**src/rtl/snespad.sv**
```systemverilog
// snespad: responder-side model of a SNES controller.
// Takes the console's asynchronous padclk/padlatch strobes, synchronises
// them into the fabric clock domain, and returns the button snapshot on
// paddata one bit per padclk rise (low = pressed).
// Optional feature macro: SNESPAD_TURBO_EN (turbo auto-fire on B and A).
module snespad #(
    parameter int TIMEOUT   = 4096,
    parameter int TURBO_DIV = 4
) (
    input  logic        clk,
    input  logic        resetn,
    input  logic [11:0] buttons,
    input  logic [1:0]  turbo,
    input  logic        padclk,
    input  logic        padlatch,
    output logic        paddata,
    output logic        busy,
    output logic [15:0] reads,
    output logic        timeout
);

    localparam int TW = (TIMEOUT > 2) ? $clog2(TIMEOUT) : 1;
    localparam logic [TW-1:0] CNT_MAX = TW'(TIMEOUT - 1);

    typedef enum logic [1:0] {
        S_IDLE  = 2'd0,
        S_LOAD  = 2'd1,
        S_SHIFT = 2'd2,
        S_DONE  = 2'd3
    } state_t;

    state_t state_q, state_d;

    // Synchroniser chains and edge registers for the two pad strobes.
    logic pclk_s1_q, pclk_s2_q, pclk_edge_q;
    logic pclk_s1_d, pclk_s2_d, pclk_edge_d;
    logic plat_s1_q, plat_s2_q, plat_edge_q;
    logic plat_s1_d, plat_s2_d, plat_edge_d;

    // Read datapath.
    logic [3:0]    idx_q, idx_d;
    logic [TW-1:0] cnt_q, cnt_d;
    logic [15:0]   snap_q, snap_d;
    logic [15:0]   snap_load;
    logic          done_evt_q, done_evt_d;
    logic          to_evt_q, to_evt_d;

    // Registered outputs.
    logic        paddata_q, paddata_d;
    logic        busy_q, busy_d;
    logic [15:0] reads_q, reads_d;
    logic        timeout_q, timeout_d;

    logic clk_rise, lat_rise, lat_fall;

    // Next values of the synchroniser chains: pin -> stage1 -> stage2 -> edge.
    always_comb begin
        pclk_s1_d   = padclk;
        pclk_s2_d   = pclk_s1_q;
        pclk_edge_d = pclk_s2_q;
        plat_s1_d   = padlatch;
        plat_s2_d   = plat_s1_q;
        plat_edge_d = plat_s2_q;
    end

    // Synchroniser registers; clock idles high, latch idles low.
    always_ff @(posedge clk or negedge resetn) begin
        if (!resetn) begin
            pclk_s1_q   <= 1'b1;
            pclk_s2_q   <= 1'b1;
            pclk_edge_q <= 1'b1;
            plat_s1_q   <= 1'b0;
            plat_s2_q   <= 1'b0;
            plat_edge_q <= 1'b0;
        end else begin
            pclk_s1_q   <= pclk_s1_d;
            pclk_s2_q   <= pclk_s2_d;
            pclk_edge_q <= pclk_edge_d;
            plat_s1_q   <= plat_s1_d;
            plat_s2_q   <= plat_s2_d;
            plat_edge_q <= plat_edge_d;
        end
    end

    assign clk_rise = pclk_s2_q & ~pclk_edge_q;
    assign lat_rise = plat_s2_q & ~plat_edge_q;
    assign lat_fall = ~plat_s2_q & plat_edge_q;

`ifdef SNESPAD_TURBO_EN
    localparam int TCW = $clog2(TURBO_DIV + 1);

    logic [TCW-1:0] tcnt_q, tcnt_d;
    logic           phase_q, phase_d;

    // Turbo phase: first toggle after TURBO_DIV latch rises, then every
    // TURBO_DIV rises, so the first TURBO_DIV reads see the button released.
    always_comb begin
        tcnt_d  = tcnt_q;
        phase_d = phase_q;
        if (lat_rise) begin
            if (tcnt_q == TCW'(TURBO_DIV)) begin
                tcnt_d  = TCW'(1);
                phase_d = ~phase_q;
            end else begin
                tcnt_d = tcnt_q + TCW'(1);
            end
        end
    end

    // Turbo counter and phase registers.
    always_ff @(posedge clk or negedge resetn) begin
        if (!resetn) begin
            tcnt_q  <= '0;
            phase_q <= 1'b0;
        end else begin
            tcnt_q  <= tcnt_d;
            phase_q <= phase_d;
        end
    end

    // Snapshot source with turbo masking on B and A.
    always_comb begin
        snap_load = {4'b0000, buttons};
        if (turbo[0]) snap_load[0] = buttons[0] & phase_q;
        if (turbo[1]) snap_load[8] = buttons[8] & phase_q;
    end
`else
    logic unused_turbo;
    assign unused_turbo = ^turbo;
    assign snap_load    = {4'b0000, buttons};
`endif

    // FSM state register.
    always_ff @(posedge clk or negedge resetn) begin
        if (!resetn) state_q <= S_IDLE;
        else         state_q <= state_d;
    end

    // FSM next state; a latch rise always wins over a same-cycle clock rise.
    always_comb begin
        state_d = state_q;
        case (state_q)
            S_IDLE:  if (lat_rise) state_d = S_LOAD;
            S_LOAD:  if (lat_fall) state_d = S_SHIFT;
            S_SHIFT: begin
                if (lat_rise)                           state_d = S_LOAD;
                else if (clk_rise && idx_q == 4'd15)    state_d = S_DONE;
                else if (!clk_rise && cnt_q == CNT_MAX) state_d = S_IDLE;
            end
            S_DONE:  if (lat_rise) state_d = S_LOAD;
            default: state_d = S_IDLE;
        endcase
    end

    // Datapath next values: snapshot capture, bit index, inactivity counter.
    always_comb begin
        idx_d      = idx_q;
        cnt_d      = cnt_q;
        snap_d     = snap_q;
        done_evt_d = 1'b0;
        to_evt_d   = 1'b0;
        case (state_q)
            S_LOAD: begin
                snap_d = snap_load;
                idx_d  = 4'd0;
                cnt_d  = '0;
            end
            S_SHIFT: begin
                if (lat_rise) begin
                    cnt_d = '0;
                end else if (clk_rise) begin
                    idx_d = idx_q + 4'd1;
                    cnt_d = '0;
                    if (idx_q == 4'd15) done_evt_d = 1'b1;
                end else if (cnt_q == CNT_MAX) begin
                    to_evt_d = 1'b1;
                end else begin
                    cnt_d = cnt_q + TW'(1);
                end
            end
            default: ;
        endcase
    end

    // FSM outputs, registered one cycle after the state they reflect.
    always_comb begin
        paddata_d = 1'b1;
        busy_d    = 1'b0;
        case (state_q)
            S_IDLE:  paddata_d = 1'b1;
            S_LOAD:  begin paddata_d = ~snap_q[0];     busy_d = 1'b1; end
            S_SHIFT: begin paddata_d = ~snap_q[idx_q]; busy_d = 1'b1; end
            S_DONE:  paddata_d = 1'b0;
            default: paddata_d = 1'b1;
        endcase
        reads_d   = reads_q + {15'd0, done_evt_q};
        timeout_d = to_evt_q;
    end

    // Datapath and output registers.
    always_ff @(posedge clk or negedge resetn) begin
        if (!resetn) begin
            idx_q      <= 4'd0;
            cnt_q      <= '0;
            snap_q     <= 16'd0;
            done_evt_q <= 1'b0;
            to_evt_q   <= 1'b0;
            paddata_q  <= 1'b1;
            busy_q     <= 1'b0;
            reads_q    <= 16'd0;
            timeout_q  <= 1'b0;
        end else begin
            idx_q      <= idx_d;
            cnt_q      <= cnt_d;
            snap_q     <= snap_d;
            done_evt_q <= done_evt_d;
            to_evt_q   <= to_evt_d;
            paddata_q  <= paddata_d;
            busy_q     <= busy_d;
            reads_q    <= reads_d;
            timeout_q  <= timeout_d;
        end
    end

    assign paddata = paddata_q;
    assign busy    = busy_q;
    assign reads   = reads_q;
    assign timeout = timeout_q;

endmodule

```
**config.mk**
```make
export PLATFORM = asap7
export DESIGN_NAME = snespad
export DESIGN_NICKNAME = d
export VERILOG_FILES = /design/src/rtl/snespad.sv
export SDC_FILE = /design/constraint.sdc
export NUM_CORES = 1
export LEC_CHECK = 0
export ABC_CLOCK_PERIOD_IN_PS = 330
export BUFFER_PORTS_ARGS = -buffer_cell BUFx4_ASAP7_75t_R
export CORE_ASPECT_RATIO = 1.1
export CORE_UTILIZATION = 53
export CORNER = TC
export DETAILED_ROUTE_END_ITERATION = 8
export HOLD_SLACK_MARGIN = 10.0
export PLACE_DENSITY = 0.78
export SYNTH_ARGS = -nofsm -noshare
export SYNTH_HDL_FRONTEND = slang
export SYNTH_SLANG_ARGS = --single-unit
```
**constraint.sdc**
```tcl
# times in ps, capacitances in fF
create_clock -name clk -period 330 [get_ports clk]
set_input_delay 0 -clock clk [delete_from_list [all_inputs] [get_ports clk]]
set_output_delay 0 -clock clk [all_outputs]
set_load 5 [all_outputs]
```
==> results of run 1 <==
## report_power, final
| part | internal, W | total, W | switching [W] | leakage (nW) |
|---|---|---|---|---|
| combinational | 0.000118 | 0.000236 | 0.000118 | 29.2 |
| clock | 0.0000902 | 0.000166 | 0.0000762 | 2.26 |
| sequential | 0.000191 | 0.000218 | 0.0000271 | 8.88 |
| total | 0.000399 | 0.000620 | 0.000221 | 40.3 |
## Yosys cell counts (all sizes together)
master	number
AND2	11
AND3	9
AND4	6
AND5	1
AO21	21
AO221	1
AO32	1
AOI21	3
BUF	9
DFFASRHQN	57
INV	47
NAND2	19
NOR2	4
NOR3	1
OA21	15
OA211	11
OAI21	11
OAI22	2
OR2	3
OR3	17
OR4	9
OR5	2
TIEHI	1
XNOR2	10
XOR2	1
## registers in the layout (all words and copies together) (netlist names), 2 cells and up
name	count
cnt_q	12
idx_q	4
reads	16
snap_q	12
state_q	2
## path summary, 6_finish.rpt
kind                       cells after the start          to  slack [ps]
hold reg to reg                                1     timeout          43
max in group asynchronous                      3     paddata         203
hold / removal                                 5  snap_q[10]          14
setup / recovery                               5   reads[15]          29
min in group asynchronous                      3  snap_q[10]          19
setup reg to reg                               5   reads[15]          29
## worst max-delay path: cells and delay by family (launching register included)
| family | cells | cell delay [ps] |
|---|---|---|
| xor gates and xnor gates | 1 | 14 |
| DFF | 1 | 71 |
| and+or+nand+nor | 4 | 197 |
## metal layers
metal	wire length [um]	share of wire
M3	346	0.51
M2	250	0.37
M4	54	0.080
M7	0	0
M5	25	0.037
M6	0	0
## kinds of logic (layout without fill, tap and decap cells)
group,count (synthesis),after routing
simple gates,82,82
compound gates,65,65
flops,57,57
buf+inv,56,154
xor+xnor,11,11
other cells,1,57
## through the flow
stage / setup slack (ps) / util / cells
finish: 28.5 / 0.731 / 492
global route: 20.4 / 0.731 / 492
CTS: 26.9 / 0.731 / 492
detailed placement: 31.7 / 0.659 / 428
global placement: 35.0 / 0.659 / 428
floorplan: 2.84 / - / 328
## final cells by class
cell class	count	area [um^2]
inverters	47	2.06
tie cells	57	2.49
clock inverters	2	0.160
well taps	66	1.92
flip-flops and latches	57	21.6
fillers	372	19.8
clock buffers	14	1.65
multi-input cells	158	16.2
repair buffers	91	7.76
==> results.toml, run 1 <==
[run_status]
status = "finished clean"

[yosys]
synth.cell_area_um2 = 40.6
yosysTopAreaCell = "DFFASRHQNx1"
post_synth_xor_area_fraction = 0.0442
ys_types = 27
yosys.area_share.simple = 0.186
synth_compound_area_frac = 0.169
yosys-top-cells-area = "DFFASRHQNx1 (53%), INVx1 (5.1%), AO21x1 (4.5%)"
synth_comb_area_leader = "simple AND/OR/NAND/NOR gates"
synth.avg_cell_area_um2 = 0.149
synth_seq_cells = 57
yosys_warnings = 1
yosysSeqAreaShare = 0.533
synthCells = 272
synth.top_cell.area_share = 0.533
synthAdderAreaFrac = 0

[floorplanning]
die_x_um = 10.3
die_h_um = 11.2
fp.coreArea_um2 = 73.6
num_rows = 33
initial_utilization = 0.551
die_area_um2 = 116
boundaryPins = 37

[clock_network]
cts_made_buffers = 9
cts_root_buf = "BUFx2"
cts_sinks = 57
cts_max_level = 3
ctsHoldBuffers = 48
insertion_delay_ps = 62
cts_setup_buffers = 0
cts_tree = "built"
path_clk_slew_ps = 31
clockBufferDepth = 2
cts_resized = 0

[critical_path]
worstSetupEndpointType = "flip-flop"
startpoint_type = "flip-flop"
path_class = "reg -> reg"
required_ps = 373
crit_chain = "OR5x1, OR4x1, OR4x1, OR4x1, XNOR2x1"
slowest_stage = "DFFASRHQNx1"
max_stage_delay_ps = 71
critical_path.startpoint = "reads[2]"
crit_path_max_fanout = 4
cp_common_cell = "OR4x1"
r2r-start = "reads[2]"
cp.arrival_ps = 344

[layout]
diodes = 0
final_cell_mix = "DFFASRHQNx1 (57), TIEHIx1 (57), BUFx2 (57)"
area_delta_synth_final_pct = 32.7
design_area_um2 = 53.8
layout-drive-gt1-share = 0.366
fin_nets = 439

[grt]
grt_max_degree = 58
grt_pass1_vias = 2818
globalRoutem3Util = 0.156
gr-total-overflow = 0
grtUsageTotal = 0.0769
grt_pass1_wl_um = 1170
use_m2 = 0.167
top_usage_layer = "M2"
grt_use_m4 = 0.0234

[place]
dp_hpwl_um = 456
place_area_um2 = 48.5
gp_congestion = 0.507
io_buffers = 34

[job]
drv_cap = 0

[timing]
rsz0062_at_grt = "no"
max-slew-margin-rel = 0.211
final.min_clock_period_ps = 301
worst_pin_slew_ps = 253
setup_viol = 0
finalHoldViolCount = 0
fmax_mhz = 3320
whs_ps = 14.2
tns_ps = 0
clock-skew-final_ps = 6.35
maxSlewViolCount = 0
fin_crit_sh = 0.914

[power]
report.power.total_w = 0.000620
cellLeakagePower_nw = 40.3
irDropWorstVdd_mv = 3.35
power.density_nw_per_um2 = 11500

[drt]
first_pass_iters = 3
drt_iter0_drc = 55
routedWlPerCell_um = 1.37
wl_um = 675
num_vias = 2951
viasPerCell = 6.00
detail-route-antenna-nets = 0
post-route-drc-count = 0

[min_path]
worstHoldStart = "buttons[10]"
min_path_type = "in -> reg"
Power figures use the tool's default switching activity.
==> run 2: changes to the inputs <==
- GPL_TIMING_DRIVEN: unset -> 0
==> results.toml, run 2 (synthesis results as in run 1) <==
[critical_path]
crit_chain = "OR5x1, BUFx3, OR4x1, OR4x1, OR4x1, XNOR2x1"
max_stage_delay_ps = 66
startpoint_type = "flip-flop"
required_ps = 373
cp_common_cell = "OR4x1"
worstSetupEndpointType = "flip-flop"
cp.arrival_ps = 360
path_class = "reg -> reg"
crit_path_max_fanout = 6
slowest_stage = "DFFASRHQNx1"

[grt]
grt_use_m4 = 0.0189
globalRoutem3Util = 0.164
grt_pass1_wl_um = 1190
top_usage_layer = "M2"
grtUsageTotal = 0.0779
use_m2 = 0.165
grt_max_degree = 58
gr-total-overflow = 0
grt_pass1_vias = 2806

[floorplanning]
fp.coreArea_um2 = 73.6
initial_utilization = 0.551
boundaryPins = 37
num_rows = 33
die_area_um2 = 116
die_h_um = 11.2
die_x_um = 10.3

[drt]
detail-route-antenna-nets = 0
drt_iter0_drc = 73
num_vias = 2941
routedWlPerCell_um = 1.40
post-route-drc-count = 0
wl_um = 696
viasPerCell = 5.92
first_pass_iters = 3

[place]
placedCellCount = 428
place_area_um2 = 48.4
post-place-ws_ps = -9.52
dp_hpwl_um = 464
io_buffers = 34
gp_congestion = 0.494

[timing]
rsz0062_at_grt = "no"
maxSlewViolCount = 0
finalHoldViolCount = 0
clock-skew-final_ps = 5.60
fmax_mhz = 3150
worst_pin_slew_ps = 253
max-slew-margin-rel = 0.209
setup_viol = 0
finalWorstSetupSlack_ps = 12.4
fin_crit_sh = 0.962
final.min_clock_period_ps = 318

[clock_network]
path_clk_slew_ps = 32
clockBufferDepth = 2
cts_resized = 0
cts_sinks = 57
cts_made_buffers = 9
insertion_delay_ps = 60
cts_tree = "built"
cts_root_buf = "BUFx2"
cts_max_level = 3

[layout]
mostFrequentLayoutCell = "BUFx2"
layout-drive-gt1-share = 0.374
design_area_um2 = 53.8
area_delta_synth_final_pct = 32.6
post-route-util = 0.730
diodes = 0
fin_nets = 444
final_cells = 497
fill_cells = 376
largest_register_ff_count = 16
final_cell_mix = "BUFx2 (66), DFFASRHQNx1 (57), TIEHIx1 (57)"
multi_input_area_um2 = 16.2
seqCellArea_um2 = 21.6

[min_path]
min_path_type = "in -> reg"

[run_status]
status = "finished clean"

[power]
power.density_nw_per_um2 = 11000
irDropWorstVdd_mv = 3.62
cellLeakagePower_nw = 40.1

[job]
drv_cap = 0
-- run 2: metal layers --
layer	share of wire	routed length [um]	up-vias
M1	-	-	1158
M2	0.37	260	1596
M3	0.51	355	160
M4	0.073	51	27
M5	0.040	28	0
M6	0	0	0
M7	0	0	-
-- run 2: worst max-delay path: cells and delay by family (launching register included) --
family	cells	cell delay (ps)
XOR/XNOR	1	14
buffers and inverters	1	25
flip-flops	1	66
AND/OR/NAND/NOR	4	193
-- run 2: timing repair --
item / CTS / global route
pin swaps: 0 / 2
endpoints found under the hold margin: 71 / 2
setup endpoints to repair: 3 / 2
gates cloned: 0 / 0
setup buffers: 4 / 1
hold buffers: 46 / 2
-- run 2: stage by stage --
step | total power, W | TNS (ps) | hold slack [ps]
after CTS | 0.000589 | 0 | 10.6
final | 0.000591 | 0 | 14.7
after global routing | 0.000613 | 0 | 10.4
after global placement | 0.000428 | -3.65 | 12.5
after detailed placement | 0.000431 | -12.3 | 12.6
after floorplan | 0.000396 | 0 | -26.7
-- run 2: power breakdown --
group	leakage, nW	internal [W]	switching (W)	total, W
Combinational	29.6	0.000118	0.000123	0.000241
Clock	1.60	0.0000602	0.0000760	0.000136
Sequential	8.88	0.000191	0.0000230	0.000214
Total	40.1	0.000369	0.000222	0.000591
-- run 2: cell type report --
cell class	count	share of cell area
multi-input cells	158	0.301
flip-flops and latches	57	0.402
repair buffers	87	0.138
tie cells	57	0.0464
plain buffers	9	0.0125
clock buffers	12	0.0211
inverters	47	0.0382
clock inverters	4	0.00542
well taps	66	0.0358
-- run 2: worst paths after layout --
path,endpoint,from,cells past startpoint,slack [ps]
max,reads[15],reads[2],6,12
min,snap_q[2],buttons[2],5,15
max reg2reg,reads[15],reads[2],6,12
min reg2reg,plat_edge_d,plat_s1_q,1,42
max in group asynchronous,pclk_edge_q,resetn,3,201
min in group asynchronous,snap_q[11],resetn,3,22
==> run 3: changes to the inputs <==
- ABC_AREA: unset -> 1
==> results.toml, run 3 <==
[grt]
grt_max_degree = 58
use_m2 = 0.146
top_usage_layer = "M3"
grtUsageTotal = 0.0740
gr-total-overflow = 0
grt_pass1_wl_um = 1190
grt_use_m4 = 0.0245
grt_pass1_vias = 2921
globalRoutem3Util = 0.157

[yosys]
synth.cell_area_um2 = 44.9
synth_comb_area_leader = "simple AND/OR/NAND/NOR gates"
synth_ff_type = "DFFASRHQNx1"
postSynth.asyncResetShare = 1.00
synth_compound_area_frac = 0.138
yosys.area_share.simple = 0.256
ys_types = 28
yosysMostFrequentCell = "DFFASRHQNx1"
yosys_warnings = 1
synth_seq_cells = 57
yosysSeqAreaShare = 0.481
yosysTopAreaCell = "DFFASRHQNx1"
synthTopCellsByCount = "DFFASRHQNx1 (57), INVx1 (47), NOR2x1 (32), NAND2x2 (23), NAND2x1 (21)"
synth.avg_cell_area_um2 = 0.151
synth.top_cell.area_share = 0.481
synthCells = 298
post_synth_xor_area_fraction = 0.0500
yosys-top-cells-area = "DFFASRHQNx1 (48%), NAND2x2 (7.5%), NOR2x1 (6.2%)"
synthAdderAreaFrac = 0

[drt]
wl_m2_um = 243
viasPerCell = 5.47
routedWlPerCell_um = 1.28
first_pass_iters = 4
post-route-drc-count = 0
num_vias = 2910
wl_m3_um = 361
wl_um = 679
wl_m4_um = 45
detail-route-antenna-nets = 0
drt_iter0_drc = 50

[timing]
setup_viol = 0
max-slew-margin-rel = 0.206
finalWorstSetupSlack_ps = 45.7
fmax_mhz = 3520
whs_ps = 19.5
rsz0062_at_grt = "no"
finalHoldViolCount = 0
worst_pin_slew_ps = 254
maxSlewViolCount = 0
clock-skew-final_ps = 7.51
tns_ps = 0
final.min_clock_period_ps = 284
fin_crit_sh = 0.861

[run_status]
status = "finished clean"

[critical_path]
crit_chain = "NOR2x2, NAND3x1, NOR2x1, NAND2x1, NOR2x1, XOR2x2"
required_ps = 377
cp_common_cell = "NOR2x1"
slowest_stage = "DFFASRHQNx1"
critical-path-top-delay-family = "simple AND/OR/NAND/NOR gates"
crit_path_max_fanout = 6
worstSetupEndpointType = "flip-flop"
max_stage_delay_ps = 78
cp.arrival_ps = 331
startpoint_type = "flip-flop"
path_class = "reg -> reg"
path_buf_inv = 0

[floorplanning]
initial_utilization = 0.543
die_x_um = 10.8
num_rows = 35
fp.coreArea_um2 = 82.7
die_area_um2 = 126
die_h_um = 11.7
boundaryPins = 37

[clock_network]
clockBufferDepth = 2
cts_made_buffers = 9
cts_max_level = 3
cts_setup_buffers = 0
cts_tree = "built"
path_clk_slew_ps = 33
cts_sinks = 57
cts_root_buf = "BUFx2"
insertion_delay_ps = 64

[power]
p_sw_frac = 0.425
p_int_w = 0.000397
clockPowerShare = 0.210
cellLeakagePower_nw = 43.2
switching_power_w = 0.000294
p_seq_frac = 0.321
irDropWorstVdd_mv = 4.08
power.density_nw_per_um2 = 11800
power_frac_comb = 0.469

[layout]
final_cells = 532
fin_nets = 475
design_area_um2 = 58.6
final_cell_mix = "BUFx2 (70), DFFASRHQNx1 (57), TIEHIx1 (57)"
largest_register_ff_count = 16
layout-drive-gt1-share = 0.396
diodes = 0
area_delta_synth_final_pct = 30.5
mostFrequentLayoutCell = "BUFx2"

[place]
io_buffers = 34
post-place-ws_ps = 52.2
gp_congestion = 0.537
dp_hpwl_um = 464
place_area_um2 = 52.9
placedCellCount = 458

[min_path]
min_path_type = "in -> async"

[job]
drv_cap = 0
==> run 3: routing by layer <==
metal	share of wire	vias to the layer above
M3	0.53	104
M2	0.36	1603
M1	-	1173
M5	0.041	0
M7	0	-
M4	0.066	30
M6	0	0
==> run 3: what timing repair did <==
| action | CTS | global route |
|---|---|---|
| gates resized for setup | 0 | 0 |
| hold buffers | 58 | 0 |
| endpoints found under the hold margin | 71 | 0 |
==> run 3: layout make-up <==
type / count / area (um^2)
Fill cell: 417 / 24.1
Tap cell: 70 / 2.04
Inverter: 54 / 2.55
Clock inverter: 5 / 0.437
Buffer: 7 / 0.802
Tie cell: 57 / 2.49
Sequential cell: 57 / 21.6
Timing Repair Buffer: 92 / 7.70
Multi-Input combinational cell: 179 / 19.9
Clock buffer: 11 / 1.06
==> run 3: kinds of logic (layout without fill, tap and decap cells) <==
logic type / Yosys count / after routing
simple gates: 107 / 107
buf+inv: 61 / 169
compound gates: 58 / 58
flops: 57 / 57
xor+xnor: 14 / 14
other cells: 1 / 57
==> run 3: worst paths after layout <==
kind / start / to / slack (ps) / cells after the start
worst min-delay path: resetn / snap_q[5] / 19 / 3
worst max register to register: reads[0] / reads[14] / 46 / 6
worst max-delay path: reads[0] / reads[14] / 46 / 6
min in group clk: buttons[3] / snap_q[3] / 23 / 6
max in group asynchronous: resetn / paddata / 202 / 3
worst min register to register: pclk_s1_q / pclk_edge_d / 42 / 1
==> run 3: worst min-delay path, stage by stage <==
cell and delay [ps]:
BUFx2 13, BUFx4 21, BUFx2 98
==> run 3: through the flow <==
stage,power [W],util
global route,0.000717,0.709
finish,0.000691,0.709
floorplan,0.000475,-
global placement,0.000511,0.640
detailed placement,0.000513,0.640
CTS,0.000689,0.709
==> run 3: power groups by stage <==
stage | Sequential [W] | Combinational (W) | Clock (W)
2_1_floorplan | 0.000224 | 0.000252 | 0
3_3_place_gp | 0.000226 | 0.000285 | 0
3_5_place_dp | 0.000226 | 0.000287 | 0
4_1_cts | 0.000221 | 0.000323 | 0.000145
5_1_grt | 0.000224 | 0.000341 | 0.000152
6_report | 0.000222 | 0.000324 | 0.000145
